==> config.mk <==
export PLATFORM = asap7
export DESIGN_NAME = life_gen_engine_flat
export DESIGN_NICKNAME = d
export VERILOG_FILES = /design/src/rtl/life_gen_engine_pkg.sv /design/src/rtl/life_gen_engine_if.sv /design/src/rtl/life_gen_engine_cell_rule.sv /design/src/rtl/life_gen_engine.sv /design/src/flat_wrapper.sv
export SDC_FILE = /design/constraint.sdc
export NUM_CORES = 1
export LEC_CHECK = 0
export BUFFER_PORTS_ARGS = -buffer_cell BUFx2_ASAP7_75t_R
export CAP_MARGIN = 5
export CORE_AREA = 2 2 20.5 34.5
export CORNER = TC
export CTS_CLUSTER_DIAMETER = 8
export DETAILED_ROUTE_END_ITERATION = 10
export DIE_AREA = 0 0 22.5 36.5
export HOLD_SLACK_MARGIN = 8.0
export SETUP_SLACK_MARGIN = 50.0
export SYNTH_ARGS = -nofsm -noshare
export SYNTH_HDL_FRONTEND = slang
export SYNTH_SLANG_ARGS = --single-unit
==> constraint.sdc <==
# times in ps, capacitances in fF
create_clock -name clk -period 2240 [get_ports clk]
set_clock_uncertainty 15 [all_clocks]
set_input_delay 336 -clock clk [delete_from_list [all_inputs] [get_ports clk]]
set_output_delay 336 -clock clk [all_outputs]
set_load 10 [all_outputs]
==> src/rtl/life_gen_engine_pkg.sv <==
// Shared types, rule constants and width helpers for the Life generation engine.
package life_pkg;

   // Conway B3/S23
   localparam int BIRTH_N    = 3;
   localparam int SURVIVE_LO = 2;
   localparam int SURVIVE_HI = 3;

   typedef enum logic [1:0] {
      IDLE      = 2'd0,
      CALC      = 2'd1,
      WAIT_SWAP = 2'd2
   } state_e;

   // cell index width
   function automatic int idx_w(input int cols_log2, input int rows_log2);
      return cols_log2 + rows_log2;
   endfunction

   // live-cell count width: must hold SIZE itself
   function automatic int cnt_w(input int cols_log2, input int rows_log2);
      return cols_log2 + rows_log2 + 1;
   endfunction

endpackage

==> src/rtl/life_gen_engine_if.sv <==
// Control / render bus between the timing+control side (master) and the engine (slave).
interface life_gen_engine_if #(
   parameter int COLS_LOG2 = 3,
   parameter int ROWS_LOG2 = 3
);
   import life_pkg::*;

   localparam int IW = idx_w(COLS_LOG2, ROWS_LOG2);
   localparam int CW = cnt_w(COLS_LOG2, ROWS_LOG2);

   logic          frame_tick;
   logic          run;
   logic          step;
   logic          clear;
   logic          load_en;
   logic [IW-1:0] load_addr;
   logic          load_data;
   logic [IW-1:0] rd_addr;
   logic          rd_data;
   logic          busy;
   logic [15:0]   gen_count;
   logic [CW-1:0] alive_count;

   modport master (
      output frame_tick, run, step, clear, load_en, load_addr, load_data, rd_addr,
      input  rd_data, busy, gen_count, alive_count
   );

   modport slave (
      input  frame_tick, run, step, clear, load_en, load_addr, load_data, rd_addr,
      output rd_data, busy, gen_count, alive_count
   );

endinterface

==> src/rtl/life_gen_engine_cell_rule.sv <==
// Combinational B3/S23 rule for one cell given its 3x3 neighbourhood (bit 4 = centre).
module life_cell_rule
   import life_pkg::*;
(
   input  logic [8:0] i_nbhd,
   output logic [3:0] o_count,
   output logic       o_next
);

   logic [3:0] w_cnt;

   // sum the eight neighbours, skipping the centre
   always_comb begin
      w_cnt = 4'd0;
      for (int i = 0; i < 9; i++)
         if (i != 4) w_cnt = w_cnt + {3'd0, i_nbhd[i]};
   end

   assign o_count = w_cnt;
   assign o_next  = (w_cnt == 4'(BIRTH_N)) |
                    (i_nbhd[4] & (w_cnt >= 4'(SURVIVE_LO)) & (w_cnt <= 4'(SURVIVE_HI)));

endmodule

==> src/rtl/life_gen_engine.sv <==
// Double-buffered Game of Life engine: one cell per clk into the hidden bank,
// bank swap on the frame tick after the sweep so the renderer never sees a torn board.
module life_gen_engine
   import life_pkg::*;
#(
   parameter int COLS_LOG2  = 3,
   parameter int ROWS_LOG2  = 3,
   parameter int WRAP       = 0,
   parameter int GEN_PERIOD = 60,
   parameter logic [(1 << (COLS_LOG2 + ROWS_LOG2))-1:0] INIT_PATTERN = '0
)(
   input  logic              clk,
   input  logic              rst_n,
   life_gen_engine_if.slave  bus
);

   localparam int SIZE = 1 << (COLS_LOG2 + ROWS_LOG2);
   localparam int IW   = idx_w(COLS_LOG2, ROWS_LOG2);
   localparam int CW   = cnt_w(COLS_LOG2, ROWS_LOG2);

   function automatic logic [CW-1:0] f_popcount(input logic [SIZE-1:0] v);
      logic [CW-1:0] n;
      n = '0;
      for (int i = 0; i < SIZE; i++) n = n + CW'(v[i]);
      return n;
   endfunction

   localparam logic [CW-1:0] INIT_ALIVE = f_popcount(INIT_PATTERN);

   logic [SIZE-1:0] r_bank0, r_bank1;
   logic            r_disp_sel;
   state_e          r_state;
   logic [IW-1:0]   r_idx;
   logic [CW-1:0]   r_acc;
   logic [7:0]      r_frame_cnt;
   logic [15:0]     r_gen_count;
   logic [CW-1:0]   r_alive;
   logic            r_busy;

   logic [SIZE-1:0]      w_disp;
   logic [ROWS_LOG2-1:0] w_row;
   logic [COLS_LOG2-1:0] w_col;
   logic [8:0]           w_nbhd;
   logic                 w_next;
   logic [3:0]           w_unused_nbr_count;
   logic                 w_period_hit;
   logic                 w_start;

   assign w_disp = r_disp_sel ? r_bank1 : r_bank0;
   assign w_row  = r_idx[IW-1 -: ROWS_LOG2];
   assign w_col  = r_idx[COLS_LOG2-1:0];

   assign w_period_hit = bus.frame_tick & bus.run & (r_frame_cnt == 8'(GEN_PERIOD - 1));
   assign w_start      = w_period_hit | bus.step;

   // Neighbour fetch: coordinates carry one extra bit so that -1 and ROWS/COLS
   // both show up as a set MSB; with WRAP the MSB is simply dropped.
   for (genvar gr = 0; gr < 3; gr++) begin : g_r
      for (genvar gc = 0; gc < 3; gc++) begin : g_c
         logic [ROWS_LOG2:0] w_rr;
         logic [COLS_LOG2:0] w_cc;
         logic               w_off;
         assign w_rr  = {1'b0, w_row} + (ROWS_LOG2+1)'(gr) - (ROWS_LOG2+1)'(1);
         assign w_cc  = {1'b0, w_col} + (COLS_LOG2+1)'(gc) - (COLS_LOG2+1)'(1);
         assign w_off = (WRAP == 0) && (w_rr[ROWS_LOG2] || w_cc[COLS_LOG2]);
         assign w_nbhd[gr*3 + gc] = w_off ? 1'b0
                                  : w_disp[{w_rr[ROWS_LOG2-1:0], w_cc[COLS_LOG2-1:0]}];
      end
   end

   // count is only of interest when probing the rule block; the engine needs next
   life_cell_rule u_rule (
      .i_nbhd  (w_nbhd),
      .o_count (w_unused_nbr_count),
      .o_next  (w_next)
   );

   // frame divider: counts whenever run is high, regardless of engine state
   always_ff @(posedge clk or negedge rst_n) begin
      if (!rst_n)
         r_frame_cnt <= 8'd0;
      else if (bus.frame_tick && bus.run)
         r_frame_cnt <= w_period_hit ? 8'd0 : r_frame_cnt + 8'd1;
   end

   // control FSM with bank storage, sweep index and counters
   always_ff @(posedge clk or negedge rst_n) begin
      if (!rst_n) begin
         r_bank0     <= INIT_PATTERN;
         r_bank1     <= '0;
         r_disp_sel  <= 1'b0;
         r_state     <= IDLE;
         r_idx       <= '0;
         r_acc       <= '0;
         r_gen_count <= 16'd0;
         r_alive     <= INIT_ALIVE;
         r_busy      <= 1'b0;
      end else begin
         case (r_state)
            IDLE: begin
               // a start coinciding with clear/load is intentionally lost
               if (bus.clear) begin
                  if (r_disp_sel) r_bank1 <= '0;
                  else            r_bank0 <= '0;
                  r_alive <= '0;
               end else if (bus.load_en) begin
                  if (r_disp_sel) r_bank1[bus.load_addr] <= bus.load_data;
                  else            r_bank0[bus.load_addr] <= bus.load_data;
               end else if (w_start) begin
                  r_idx   <= '0;
                  r_acc   <= '0;
                  r_state <= CALC;
                  r_busy  <= 1'b1;
               end
            end
            CALC: begin
               if (r_disp_sel) r_bank0[r_idx] <= w_next;
               else            r_bank1[r_idx] <= w_next;
               r_acc <= r_acc + CW'(w_next);
               if (r_idx == IW'(SIZE - 1)) r_state <= WAIT_SWAP;
               else                        r_idx   <= r_idx + IW'(1);
            end
            WAIT_SWAP: begin
               if (bus.frame_tick) begin
                  r_disp_sel  <= ~r_disp_sel;
                  r_gen_count <= r_gen_count + 16'd1;
                  r_alive     <= r_acc;
                  r_state     <= IDLE;
                  r_busy      <= 1'b0;
               end
            end
            default: begin
               r_state <= IDLE;
               r_busy  <= 1'b0;
            end
         endcase
      end
   end

   assign bus.rd_data     = w_disp[bus.rd_addr];
   assign bus.busy        = r_busy;
   assign bus.gen_count   = r_gen_count;
   assign bus.alive_count = r_alive;

endmodule

==> src/flat_wrapper.sv <==
// flat-port wrapper written by rule: the top's interface ports become plain ports
module life_gen_engine_flat import life_pkg::*;
#(
   parameter int COLS_LOG2  = 3,
   parameter int ROWS_LOG2  = 3,
   parameter int WRAP       = 0,
   parameter int GEN_PERIOD = 60,
   parameter logic [(1 << (COLS_LOG2 + ROWS_LOG2))-1:0] INIT_PATTERN = '0
)
  (clk, rst_n, bus_frame_tick, bus_run, bus_step, bus_clear, bus_load_en, bus_load_addr, bus_load_data, bus_rd_addr, bus_rd_data, bus_busy, bus_gen_count, bus_alive_count);
  life_gen_engine_if #(.COLS_LOG2(COLS_LOG2), .ROWS_LOG2(ROWS_LOG2)) bus_i ();
  input  logic clk;
  input  logic rst_n;
  input wire logic [$bits(bus_i.frame_tick)-1:0] bus_frame_tick;
  input wire logic [$bits(bus_i.run)-1:0] bus_run;
  input wire logic [$bits(bus_i.step)-1:0] bus_step;
  input wire logic [$bits(bus_i.clear)-1:0] bus_clear;
  input wire logic [$bits(bus_i.load_en)-1:0] bus_load_en;
  input wire logic [$bits(bus_i.load_addr)-1:0] bus_load_addr;
  input wire logic [$bits(bus_i.load_data)-1:0] bus_load_data;
  input wire logic [$bits(bus_i.rd_addr)-1:0] bus_rd_addr;
  output wire logic [$bits(bus_i.rd_data)-1:0] bus_rd_data;
  output wire logic [$bits(bus_i.busy)-1:0] bus_busy;
  output wire logic [$bits(bus_i.gen_count)-1:0] bus_gen_count;
  output wire logic [$bits(bus_i.alive_count)-1:0] bus_alive_count;
  assign bus_i.frame_tick = bus_frame_tick;
  assign bus_i.run = bus_run;
  assign bus_i.step = bus_step;
  assign bus_i.clear = bus_clear;
  assign bus_i.load_en = bus_load_en;
  assign bus_i.load_addr = bus_load_addr;
  assign bus_i.load_data = bus_load_data;
  assign bus_i.rd_addr = bus_rd_addr;
  assign bus_rd_data = bus_i.rd_data;
  assign bus_busy = bus_i.busy;
  assign bus_gen_count = bus_i.gen_count;
  assign bus_alive_count = bus_i.alive_count;
  life_gen_engine #(.COLS_LOG2(COLS_LOG2), .ROWS_LOG2(ROWS_LOG2), .WRAP(WRAP), .GEN_PERIOD(GEN_PERIOD), .INIT_PATTERN(INIT_PATTERN)) u_core (.clk(clk), .rst_n(rst_n), .bus(bus_i));
endmodule
==> results.sh, run 1 <==
export IMPL_status="complete, but fails checks"
export IMPL_violations="max-slew violations"
export IMPL_worstPathCellList="BUFx3 -> BUFx10 -> NAND2x1 -> OA211x2 -> AO21x1 -> OR2x2 -> OA211x2 -> OR3x1 -> AND4x1 -> OR3x1 -> AND4x1 -> FAx1 -> INVx1 -> FAx1 -> INVx1 -> FAx1 -> INVx1 -> FAx1 -> AND5x1 -> AOI221x1 -> BUFx3 -> BUFx3 -> OA31x2 -> AOI22x1"
export IMPL_crit_slowest_cell="FAx1"
export IMPL_hold_viol_final=0
export IMPL_start_util_pct=39.0
export IMPL_multi_input_area_um2=146
export IMPL_die_width_um=22.5
export IMPL_crit_top_cell="FAx1"
export IMPL_dp_hpwl_um=5310
export IMPL_slew_violations=73
export IMPL_finalCritPeriodShare_pct=57.0
export IMPL_fmax_ghz=0.783
export IMPL_ant_nets=0
export IMPL_critical_path_startpoint_type="flop"
export IMPL_area_growth_syn_to_layout_pct=6.50
export IMPL_die_height_um=36.5
export IMPL_yosysSeqAreaShare_pct=28.9
export IMPL_cts_sinks=176
export IMPL_slew_headroom_pct=-19.4
export IMPL_setup_viol_count_final=0
export IMPL_ys_seq_elements=176
export IMPL_rows=119
export IMPL_rsz0062_at_grt="no"
export IMPL_regArea_um2=66.7
export IMPL_worst_path_buf_inv=7
export IMPL_clkLatencyLatePin_ps=88
export IMPL_core_area_um2=592
export IMPL_grt_remaining_overflow=0
export IMPL_synth_most_common_cell="DFFASRHQNx1"
export IMPL_ys_flop_type="DFFASRHQNx1"
export IMPL_period_needed_ps=1277
export IMPL_crit_fanout=152
export IMPL_wirelength_um=7630
export IMPL_worst_pin_slew_ps=382
export IMPL_drive_gt1_share_pct=31.0
export IMPL_synth_top_area_share_pct=28.9
export IMPL_cts_buffer_depth=2
export IMPL_vias_per_cell=9.08
export IMPL_firstDrtPassIters=4
export IMPL_regToRegSetupSlack_ps=963
export IMPL_critPathArrivalTime_ps=1329
export IMPL_n_antenna_cell=0
export IMPL_cts_repair_resized=0
export IMPL_clockRootBuffer="BUFx8"
export IMPL_yosysTopAreaCell="DFFASRHQNx1"
export IMPL_gp_congestion=0.652
export IMPL_clk_pin_slew_ps=15
export IMPL_hold_buffers=0
export IMPL_fin_setup_tns_ps=0
export IMPL_drt_iter0_drc=621
export IMPL_endpoint_kind="flop"
export IMPL_crit_path_max_incr_delay_ps=144
export IMPL_finalNetCount=1923
export IMPL_cts_tree="built"
export IMPL_grt_max_degree=153
export IMPL_h_tree_depth=4
export IMPL_synth_cells=1806
export IMPL_grt_pass1_vias=16900
export IMPL_nFillCells=3027
export IMPL_grt_usage_pct=10.7
export IMPL_ios=45
export IMPL_critical_path_top_delay_family="buffers and inverters"
export IMPL_avgSynthCellArea_um2=0.128
export IMPL_crit_type="reg2reg"
export IMPL_drc=0
export IMPL_port_buffers=44
export IMPL_cp_data_required_time_ps=2292
export IMPL_hold_path_class="reg2reg"
export IMPL_dieArea_um2=821
export IMPL_cts_setup_buffers=0
export IMPL_grt_pass1_wl_um=10700
export IMPL_wl_per_cell_um=3.55
export IMPL_syn_area_um2=231
export IMPL_drv_cap=0
export IMPL_synth_cell_types=41
export IMPL_ys_warn_count=1
export IMPL_synthArstFlopShare_pct=100
export IMPL_cts_buffers=17
export IMPL_synth_commonest_cells="176 x DFFASRHQNx1, 171 x OA211x2, 165 x NAND2x1, 155 x AO21x1"
export IMPL_dr_total_vias=19500
export IMPL_synth_area_leaders="DFFASRHQNx1 29%, OA211x2 8.6%, AOI21x1 6.7%"
worst reg2reg max path, stage delays in order, from the launching register on:
cell	delay (ps)
DFFASRHQNx1	54
BUFx3	80
BUFx10	75
NAND2x1	147
OA211x2	53
AO21x1	27
OR2x2	24
OA211x2	38
OR3x1	35
AND4x1	21
OR3x1	28
AND4x1	23
FAx1	42
INVx1	20
FAx1	41
INVx1	18
FAx1	24
INVx1	19
FAx1	144
AND5x1	45
AOI221x1	15
BUFx3	49
BUFx3	114
OA31x2	101
AOI22x1	11
path summary, 6_finish.rpt:
check | start | to | cells past startpoint
max reg2reg | u_core.r_disp_sel | u_core.r_bank0[32] | 24
min | u_core.bus.alive_count[1] | u_core.bus.alive_count[1] | 1
max in group asynchronous | rst_n | u_core.r_bank0[59] | 2
min in group asynchronous | rst_n | u_core.r_bank0[42] | 1
min reg2reg | u_core.bus.alive_count[1] | u_core.bus.alive_count[1] | 1
max | u_core.r_disp_sel | u_core.r_bank0[32] | 24
area by class of cell:
| type | count | area share [%] |
|---|---|---|
| clock inverters | 6 | 0.214 |
| flip-flops and latches | 176 | 27.1 |
| clock buffers | 25 | 2.72 |
| multi-input cells | 1334 | 59.4 |
| well taps | 238 | 2.82 |
| repair buffers | 60 | 2.18 |
| inverters | 134 | 2.38 |
| tie cells | 176 | 3.13 |
cells in the final DEF (no fill, tap or decap), types with 4 or more instances in the layout:
| cell | synthesis | final |
|---|---|---|
| BUFx3 | 15 | 11 |
| OA31x2 | 51 | 51 |
| AND4x1 | 8 | 8 |
| AND2x2 | 51 | 51 |
| FAx1 | 4 | 4 |
| AOI221x1 | 5 | 5 |
| BUFx16f | 0 | 16 |
| BUFx8 | 0 | 5 |
| BUFx2 | 142 | 44 |
| BUFx10 | 0 | 5 |
| XNOR2x2 | 21 | 21 |
| AND3x1 | 72 | 72 |
| AOI22x1 | 64 | 64 |
| OR3x1 | 99 | 99 |
| OR2x2 | 46 | 46 |
| OR4x1 | 16 | 16 |
| OA33x2 | 7 | 7 |
| NAND2x1 | 165 | 165 |
| DFFASRHQNx1 | 176 | 176 |
| TIEHIx1 | 1 | 176 |
| INVx1 | 134 | 134 |
| AOI21x1 | 132 | 132 |
| AO221x1 | 10 | 10 |
| OR5x1 | 4 | 4 |
| NOR2x1 | 17 | 17 |
| AO21x1 | 155 | 155 |
| OA211x2 | 171 | 171 |
| AO32x1 | 49 | 49 |
| OAI21x1 | 21 | 21 |
| OA21x2 | 142 | 142 |
routing by layer:
layer	track usage, %	wire (um)	share of wire, %	vias up
M5	4.29	423	5.5	10
M1	-	-	-	6656
M3	24.7	4180	55	1618
M6	0	0	0	10
M2	19.8	2240	29	11000
M4	2.70	773	10	210
M7	0.214	17	0.22	-
registers in the layout (all words and copies together), names as in the netlist, 2 cells and up:
register                count
u_core.r_frame_cnt          8
u_core.r_idx                6
u_core.r_bank1             64
u_core.r_acc                7
u_core.bus.alive_count      7
u_core.bus.gen_count       16
u_core.r_bank0             64
u_core.r_state              2
cell families after synthesis:
family	share of synthesized area, %
AOI/OAI and AO/OA	42.6
adders and majority gates	0.354
other	0.0190
and+or+nand+nor	18.6
xor gates and xnor gates	1.67
buffers and inverters	7.81
DFF	28.9
through the flow:
step | instances | setup WS, ps | hold WS (ps) | util (%) | cell area (um^2)
after floorplan | 1981 | 1297 | 39.8 | - | 238
after global placement | 2117 | 1046 | 42.4 | 40.2 | 238
after detailed placement | 2117 | 1049 | 41.9 | 40.2 | 238
after CTS | 2148 | 1050 | 42.2 | 41.5 | 245
after global routing | 2149 | 990 | 43.8 | 41.5 | 246
final | 2149 | 963 | 41.8 | 41.5 | 246
Power of run 1 is left out: the tool's default activity adds up to more than one toggle a clock period on the data nets, which glitch-free logic cannot reach.
==> run 2: changes to the inputs <==
==> constraint.sdc (replaced) <==
# times in ps, capacitances in fF
create_clock -name clk -period 1060 [get_ports clk]
set_clock_uncertainty 15 [all_clocks]
set_input_delay 159 -clock clk [delete_from_list [all_inputs] [get_ports clk]]
set_output_delay 159 -clock clk [all_outputs]
set_load 10 [all_outputs]
==> run 2 against run 1 <==
- sequential share of layout area shrank 0.068 points
- fmax grew 26%
- the flow now finishes without violations
- register-to-register slack lost 920 ps
- wire length grew 0.94%
- final cell count grew 0.51%
- worst hold slack gained 0.067 ps
- first-iteration DRC count shrank 20%
- highest routed layer unchanged
- non-clock buffer count grew 12
==> results.sh, run 2 (same netlist as run 1, synthesis figures left out) <==
export IMPL_status="finished, final reports clean"
export IMPL_hold_path_class="reg2reg"
export IMPL_critPathLaunch="u_core.r_disp_sel"
export IMPL_wirelength_um=7700
export IMPL_cts_sinks=176
export IMPL_dr_total_vias=19600
export IMPL_cts_buffers=17
export IMPL_finalNetCount=1935
export IMPL_worst_pin_slew_ps=289
export IMPL_worst_slack_ps=44.1
export IMPL_vias_per_cell=9.09
export IMPL_cts_setup_buffers=0
export IMPL_dp_hpwl_um=5440
export IMPL_peakVddDrop_v=0.00999
export IMPL_crit_slowest_cell="FAx1"
export IMPL_die_width_um=22.5
export IMPL_slew_headroom_pct=9.82
export IMPL_final_cell_mix="176 x DFFASRHQNx1, 176 x TIEHIx1, 171 x OA211x2"
export IMPL_worst_path_buf_inv=6
export IMPL_grt_pass1_wl_um=10900
export IMPL_grt_usage_pct=10.9
export IMPL_crit_type="reg2reg"
export IMPL_start_util_pct=39.0
export IMPL_clk_pin_slew_ps=15
export IMPL_dp_cells=2130
export IMPL_cts_repair_resized=0
export IMPL_critical_path_top_delay_family="simple AND/OR/NAND/NOR gates"
export IMPL_stdcell_count=2160
export IMPL_worstPathCellList="BUFx6f -> BUFx10 -> NAND2x1 -> OA211x2 -> OR3x1 -> OA21x2 -> AO21x1 -> OA21x2 -> AND2x2 -> OR3x1 -> AND4x1 -> FAx1 -> INVx1 -> FAx1 -> INVx1 -> FAx1 -> INVx1 -> FAx1 -> AND5x1 -> AOI221x1 -> BUFx3 -> OA21x2 -> AOI22x1"
export IMPL_port_buffers=44
export IMPL_grt_max_degree=117
export IMPL_r2r_start="u_core.r_disp_sel"
export IMPL_fmax_ghz=0.984
export IMPL_period_needed_ps=1016
export IMPL_nFillCells=3070
export IMPL_rows=119
export IMPL_critPathArrivalTime_ps=1059
export IMPL_regToRegSetupSlack_ps=44
export IMPL_ant_nets=0
export IMPL_drt_iter0_drc=494
export IMPL_ios=45
export IMPL_fin_setup_tns_ps=0
export IMPL_crit_fanout=116
export IMPL_rsz0062_at_grt="no"
export IMPL_hold_viol_final=0
export IMPL_cts_tree="built"
export IMPL_critical_path_startpoint_type="flop"
export IMPL_drive_gt1_share_pct=31.4
export IMPL_powerDensity_nw_per_um2=8450
export IMPL_crit_top_cell="FAx1"
export IMPL_cts_buffer_depth=2
export IMPL_drc=0
export IMPL_clkLatencyLatePin_ps=89
export IMPL_slew_violations=0
export IMPL_gp_congestion=0.649
export IMPL_hold_buffers=0
export IMPL_core_area_um2=592
export IMPL_holdWs_ps=41.9
export IMPL_endpoint_kind="flop"
export IMPL_n_antenna_cell=0
export IMPL_firstDrtPassIters=4
export IMPL_crit_path_max_incr_delay_ps=76
export IMPL_h_tree_depth=4
export IMPL_setup_viol_count_final=0
export IMPL_grt_pass1_vias=17100
export IMPL_pre_cts_ws_ps=116
export IMPL_cp_data_required_time_ps=1103
export IMPL_die_height_um=36.5
export IMPL_grt_remaining_overflow=0
export IMPL_area_growth_syn_to_layout_pct=6.77
export IMPL_min_from="u_core.bus.alive_count[2]"
export IMPL_leakage_nw=176
export IMPL_clockRootBuffer="BUFx8"
export IMPL_drv_cap=0
export IMPL_finalCritPeriodShare_pct=95.8
export IMPL_dieArea_um2=821
export IMPL_wl_per_cell_um=3.57
export IMPL_p_total_mw=2.08
==> run 2: cell count changes in the layout (fill, tap and decap cells not counted) <==
cell          previous run  this run
BUFx24                   1         0
INVx3                    3         2
BUFx2                   44        45
BUFx10                   5         3
BUFx6f                   2         4
BUFx3                   11        21
INVx4                    1         5
BUFx8                    5         1
CKINVDCx5p33             0         2
==> run 2: routing by layer <==
layer	part of all wire [%]	track usage [%]	vias to the layer above	wire length, um
M1	-	-	6679	-
M2	30	20.2	11300	2290
M3	54	24.6	1445	4180
M4	9.7	2.95	226	747
M5	5.8	4.42	9	447
M6	0	0.0223	7	0
M7	0.47	0.435	-	36
==> run 2: worst reg2reg max path: cells and delay by family (launching register included) <==
family / cells / stage delay (ps)
flops: 1 / 60
compound gates: 7 / 251
simple gates: 6 / 286
fa+ha+maj: 4 / 191
buf+inv: 6 / 188
==> run 2: metrics by stage <==
stage                     area (um^2)  util (%)
final                             246      41.6
after global routing              246      41.6
after CTS                         246      41.6
after detailed placement          239      40.5
after global placement            239      40.5
after floorplan                   238         -
==> run 2: path summary, 6_finish.rpt <==
path / end / cells after the start
worst max-delay path: u_core.r_bank0[36] / 23
worst min-delay path: u_core.bus.alive_count[2] / 1
worst max register to register: u_core.r_bank0[36] / 23
worst min register to register: u_core.bus.alive_count[2] / 1
max in group asynchronous: u_core.r_idx[3] / 2
min in group asynchronous: u_core.r_bank1[43] / 1
==> run 2: cell type report <==
class                      count  area, um^2  area share, %
tie                          176        7.70           3.12
clock inverter                11        1.44          0.586
multi-input combinational   1334         146           59.2
tap                          238        6.94           2.82
clock buffer                  19        5.45           2.21
inverter                     134        5.86           2.38
timing repair buffer          72        6.28           2.55
sequential                   176        66.7           27.1
==> run 2: report_power, final <==
| group | leakage, nW | internal (mW) | switching, mW | total (mW) |
|---|---|---|---|---|
| logic | 135 | 0.553 | 0.938 | 1.49 |
| registers | 30.8 | 0.314 | 0.0713 | 0.385 |
| clock network | 9.79 | 0.114 | 0.0903 | 0.204 |
| total | 176 | 0.981 | 1.10 | 2.08 |
Note: power is estimated with default switching activity, not from simulation.
==> run 3: changes to the inputs <==
--- a/config.mk
+++ b/config.mk
@@ -13,6 +13,7 @@
 export DETAILED_ROUTE_END_ITERATION = 10
 export DIE_AREA = 0 0 22.5 36.5
 export HOLD_SLACK_MARGIN = 8.0
+export PLACE_DENSITY = 0.66
 export SETUP_SLACK_MARGIN = 50.0
 export SYNTH_ARGS = -nofsm -noshare
 export SYNTH_HDL_FRONTEND = slang
==> run 3 against run 2 <==
- the flow now finishes with violations (max-slew violations)
- core utilization grew 0.19 points
- register-to-register slack gained 33 ps
- sequential share of layout area shrank 0.12 points
- flip-flop and latch count is the same
- wire length shrank 1.2%
- sequential power shrank 1%
- critical path type unchanged
==> results.sh, run 3 (same netlist as run 1, synthesis figures left out) <==
export IMPL_cts_sinks=176
export IMPL_m3_usage_pct=24.2
export IMPL_clkPwrFrac_pct=9.8
export IMPL_p_sw_share_pct=53.9
export IMPL_grt_pass1_vias=17400
export IMPL_p_comb_share_pct=72.8
export IMPL_crit_fanout=70
export IMPL_p_int_mw=1.01
export IMPL_die_width_um=22.5
export IMPL_area_growth_syn_to_layout_pct=7.26
export IMPL_regToRegSetupSlack_ps=77
export IMPL_drt_iter0_drc=520
export IMPL_rsz0062_at_grt="no"
export IMPL_gp_congestion=0.639
export IMPL_clockRootBuffer="BUFx8"
export IMPL_pwr_share_seq_pct=17.3
export IMPL_core_area_um2=592
export IMPL_power_switching_mw=1.19
export IMPL_cts_setup_buffers=0
export IMPL_clk_pin_slew_ps=17
export IMPL_firstDrtPassIters=4
export IMPL_cp_data_required_time_ps=1102
export IMPL_drc=0
export IMPL_grtUsagem4_pct=2.81
export IMPL_wirelength_um=7610
export IMPL_rows=119
export IMPL_dieArea_um2=821
export IMPL_critical_path_startpoint_type="flop"
export IMPL_dp_hpwl_um=5350
export IMPL_hold_viol_final=0
export IMPL_cts_tree="built"
export IMPL_endpoint_kind="flop"
export IMPL_powerDensity_nw_per_um2=8890
export IMPL_grt_max_degree=98
export IMPL_h_tree_depth=4
export IMPL_wl_per_cell_um=3.52
export IMPL_status="complete, but fails checks"
export IMPL_crit_type="reg2reg"
export IMPL_slew_headroom_pct=-13.8
export IMPL_grt_pass1_wl_um=10700
export IMPL_setup_viol_count_final=0
export IMPL_hold_path_class="reg2reg"
export IMPL_critPathArrivalTime_ps=1025
export IMPL_finalNetCount=1938
export IMPL_cts_repair_resized=0
export IMPL_violations="max-slew violations"
export IMPL_top_usage_layer="M3"
export IMPL_drv_cap=0
export IMPL_grt_usage_pct=10.7
export IMPL_ant_nets=0
export IMPL_grt_remaining_overflow=0
export IMPL_grtUsagem2_pct=19.1
export IMPL_p_total_mw=2.20
export IMPL_clkLatencyLatePin_ps=88
export IMPL_period_needed_ps=983
export IMPL_finalCritPeriodShare_pct=92.7
export IMPL_port_buffers=44
export IMPL_worst_pin_slew_ps=364
export IMPL_drive_gt1_share_pct=31.6
export IMPL_fmax_ghz=1.02
export IMPL_vias_per_cell=9.18
export IMPL_start_util_pct=39.0
export IMPL_cts_buffers=17
export IMPL_peakVddDrop_v=0.0157
export IMPL_final_cell_mix="176 x DFFASRHQNx1, 176 x TIEHIx1, 171 x OA211x2"
export IMPL_slew_violations=34
export IMPL_n_antenna_cell=0
export IMPL_die_height_um=36.5
export IMPL_hold_buffers=0
export IMPL_cts_buffer_depth=2
export IMPL_ios=45
export IMPL_fin_setup_tns_ps=0
export IMPL_leakage_nw=177
export IMPL_dr_total_vias=19900
## run 3: cell count changes in the layout (fill, tap and decap cells not counted)
cell / before / now
INVx8: 0 / 1
BUFx6f: 4 / 3
BUFx10: 3 / 4
CKINVDCx5p33: 2 / 4
BUFx3: 21 / 25
BUFx8: 1 / 3
INVx4: 5 / 2
BUFx2: 45 / 43
## run 3: routing by layer
metal,vias to the layer above,part of all wire [%],routed length (um)
M2,11200,29,2170
M6,6,0.13,10
M5,9,7.1,541
M3,1655,54,4100
M7,-,0.21,16
M1,6686,-,-
M4,294,10,778
## run 3: final timing paths
path	from	endpoint	cells past startpoint
min in group asynchronous	rst_n	u_core.bus.gen_count[15]	1
hold / removal	u_core.bus.alive_count[1]	u_core.bus.alive_count[1]	1
setup reg to reg	u_core.r_disp_sel	u_core.r_bank0[39]	22
setup / recovery	u_core.r_disp_sel	u_core.r_bank0[39]	22
hold reg to reg	u_core.bus.alive_count[1]	u_core.bus.alive_count[1]	1
max in group asynchronous	rst_n	u_core.r_bank0[26]	2
## run 3: cell type report
| type | instances | area [um^2] |
|---|---|---|
| tap | 238 | 6.94 |
| multi-input combinational | 1334 | 146 |
| inverter | 134 | 5.86 |
| fill | 2914 | 344 |
| sequential | 176 | 66.7 |
| timing repair buffer | 75 | 6.49 |
| clock inverter | 11 | 1.97 |
| tie | 176 | 7.70 |
| clock buffer | 20 | 5.86 |
## run 3: worst max-delay path: stages, from the launching register on
cell	delay (ps)
DFFASRHQNx1	104
BUFx6f	55
NAND2x1	33
OA211x2	47
AO21x1	28
OR2x2	24
OA211x2	37
OR3x1	37
AND4x1	23
OR3x1	29
AND4x1	23
FAx1	42
INVx1	20
FAx1	45
INVx1	18
FAx1	19
INVx1	19
FAx1	79
AND5x1	56
AOI221x1	24
BUFx3	61
OA21x2	48
AOI22x1	16
## run 3: through the flow
| step | setup slack, ps | instances | hold WS, ps | util [%] | area, um^2 |
|---|---|---|---|---|---|
| floorplan | 212 | 1981 | 39.8 | - | 238 |
| global placement | 121 | 2133 | 42.0 | 40.5 | 240 |
| detailed placement | 116 | 2133 | 41.8 | 40.5 | 240 |
| CTS | 103 | 2164 | 41.5 | 41.8 | 248 |
| global route | 69.5 | 2164 | 43.1 | 41.8 | 248 |
| finish | 76.9 | 2164 | 41.2 | 41.8 | 248 |
## run 3: power by group through the flow
stage | combinational [mW] | sequential [mW] | clock [mW]
6_report | 1.60 | 0.381 | 0.217
5_1_grt | 1.63 | 0.385 | 0.224
4_1_cts | 1.58 | 0.381 | 0.217
3_5_place_dp | 1.58 | 0.385 | 0
3_3_place_gp | 1.57 | 0.384 | 0
2_1_floorplan | 1.60 | 0.370 | 0
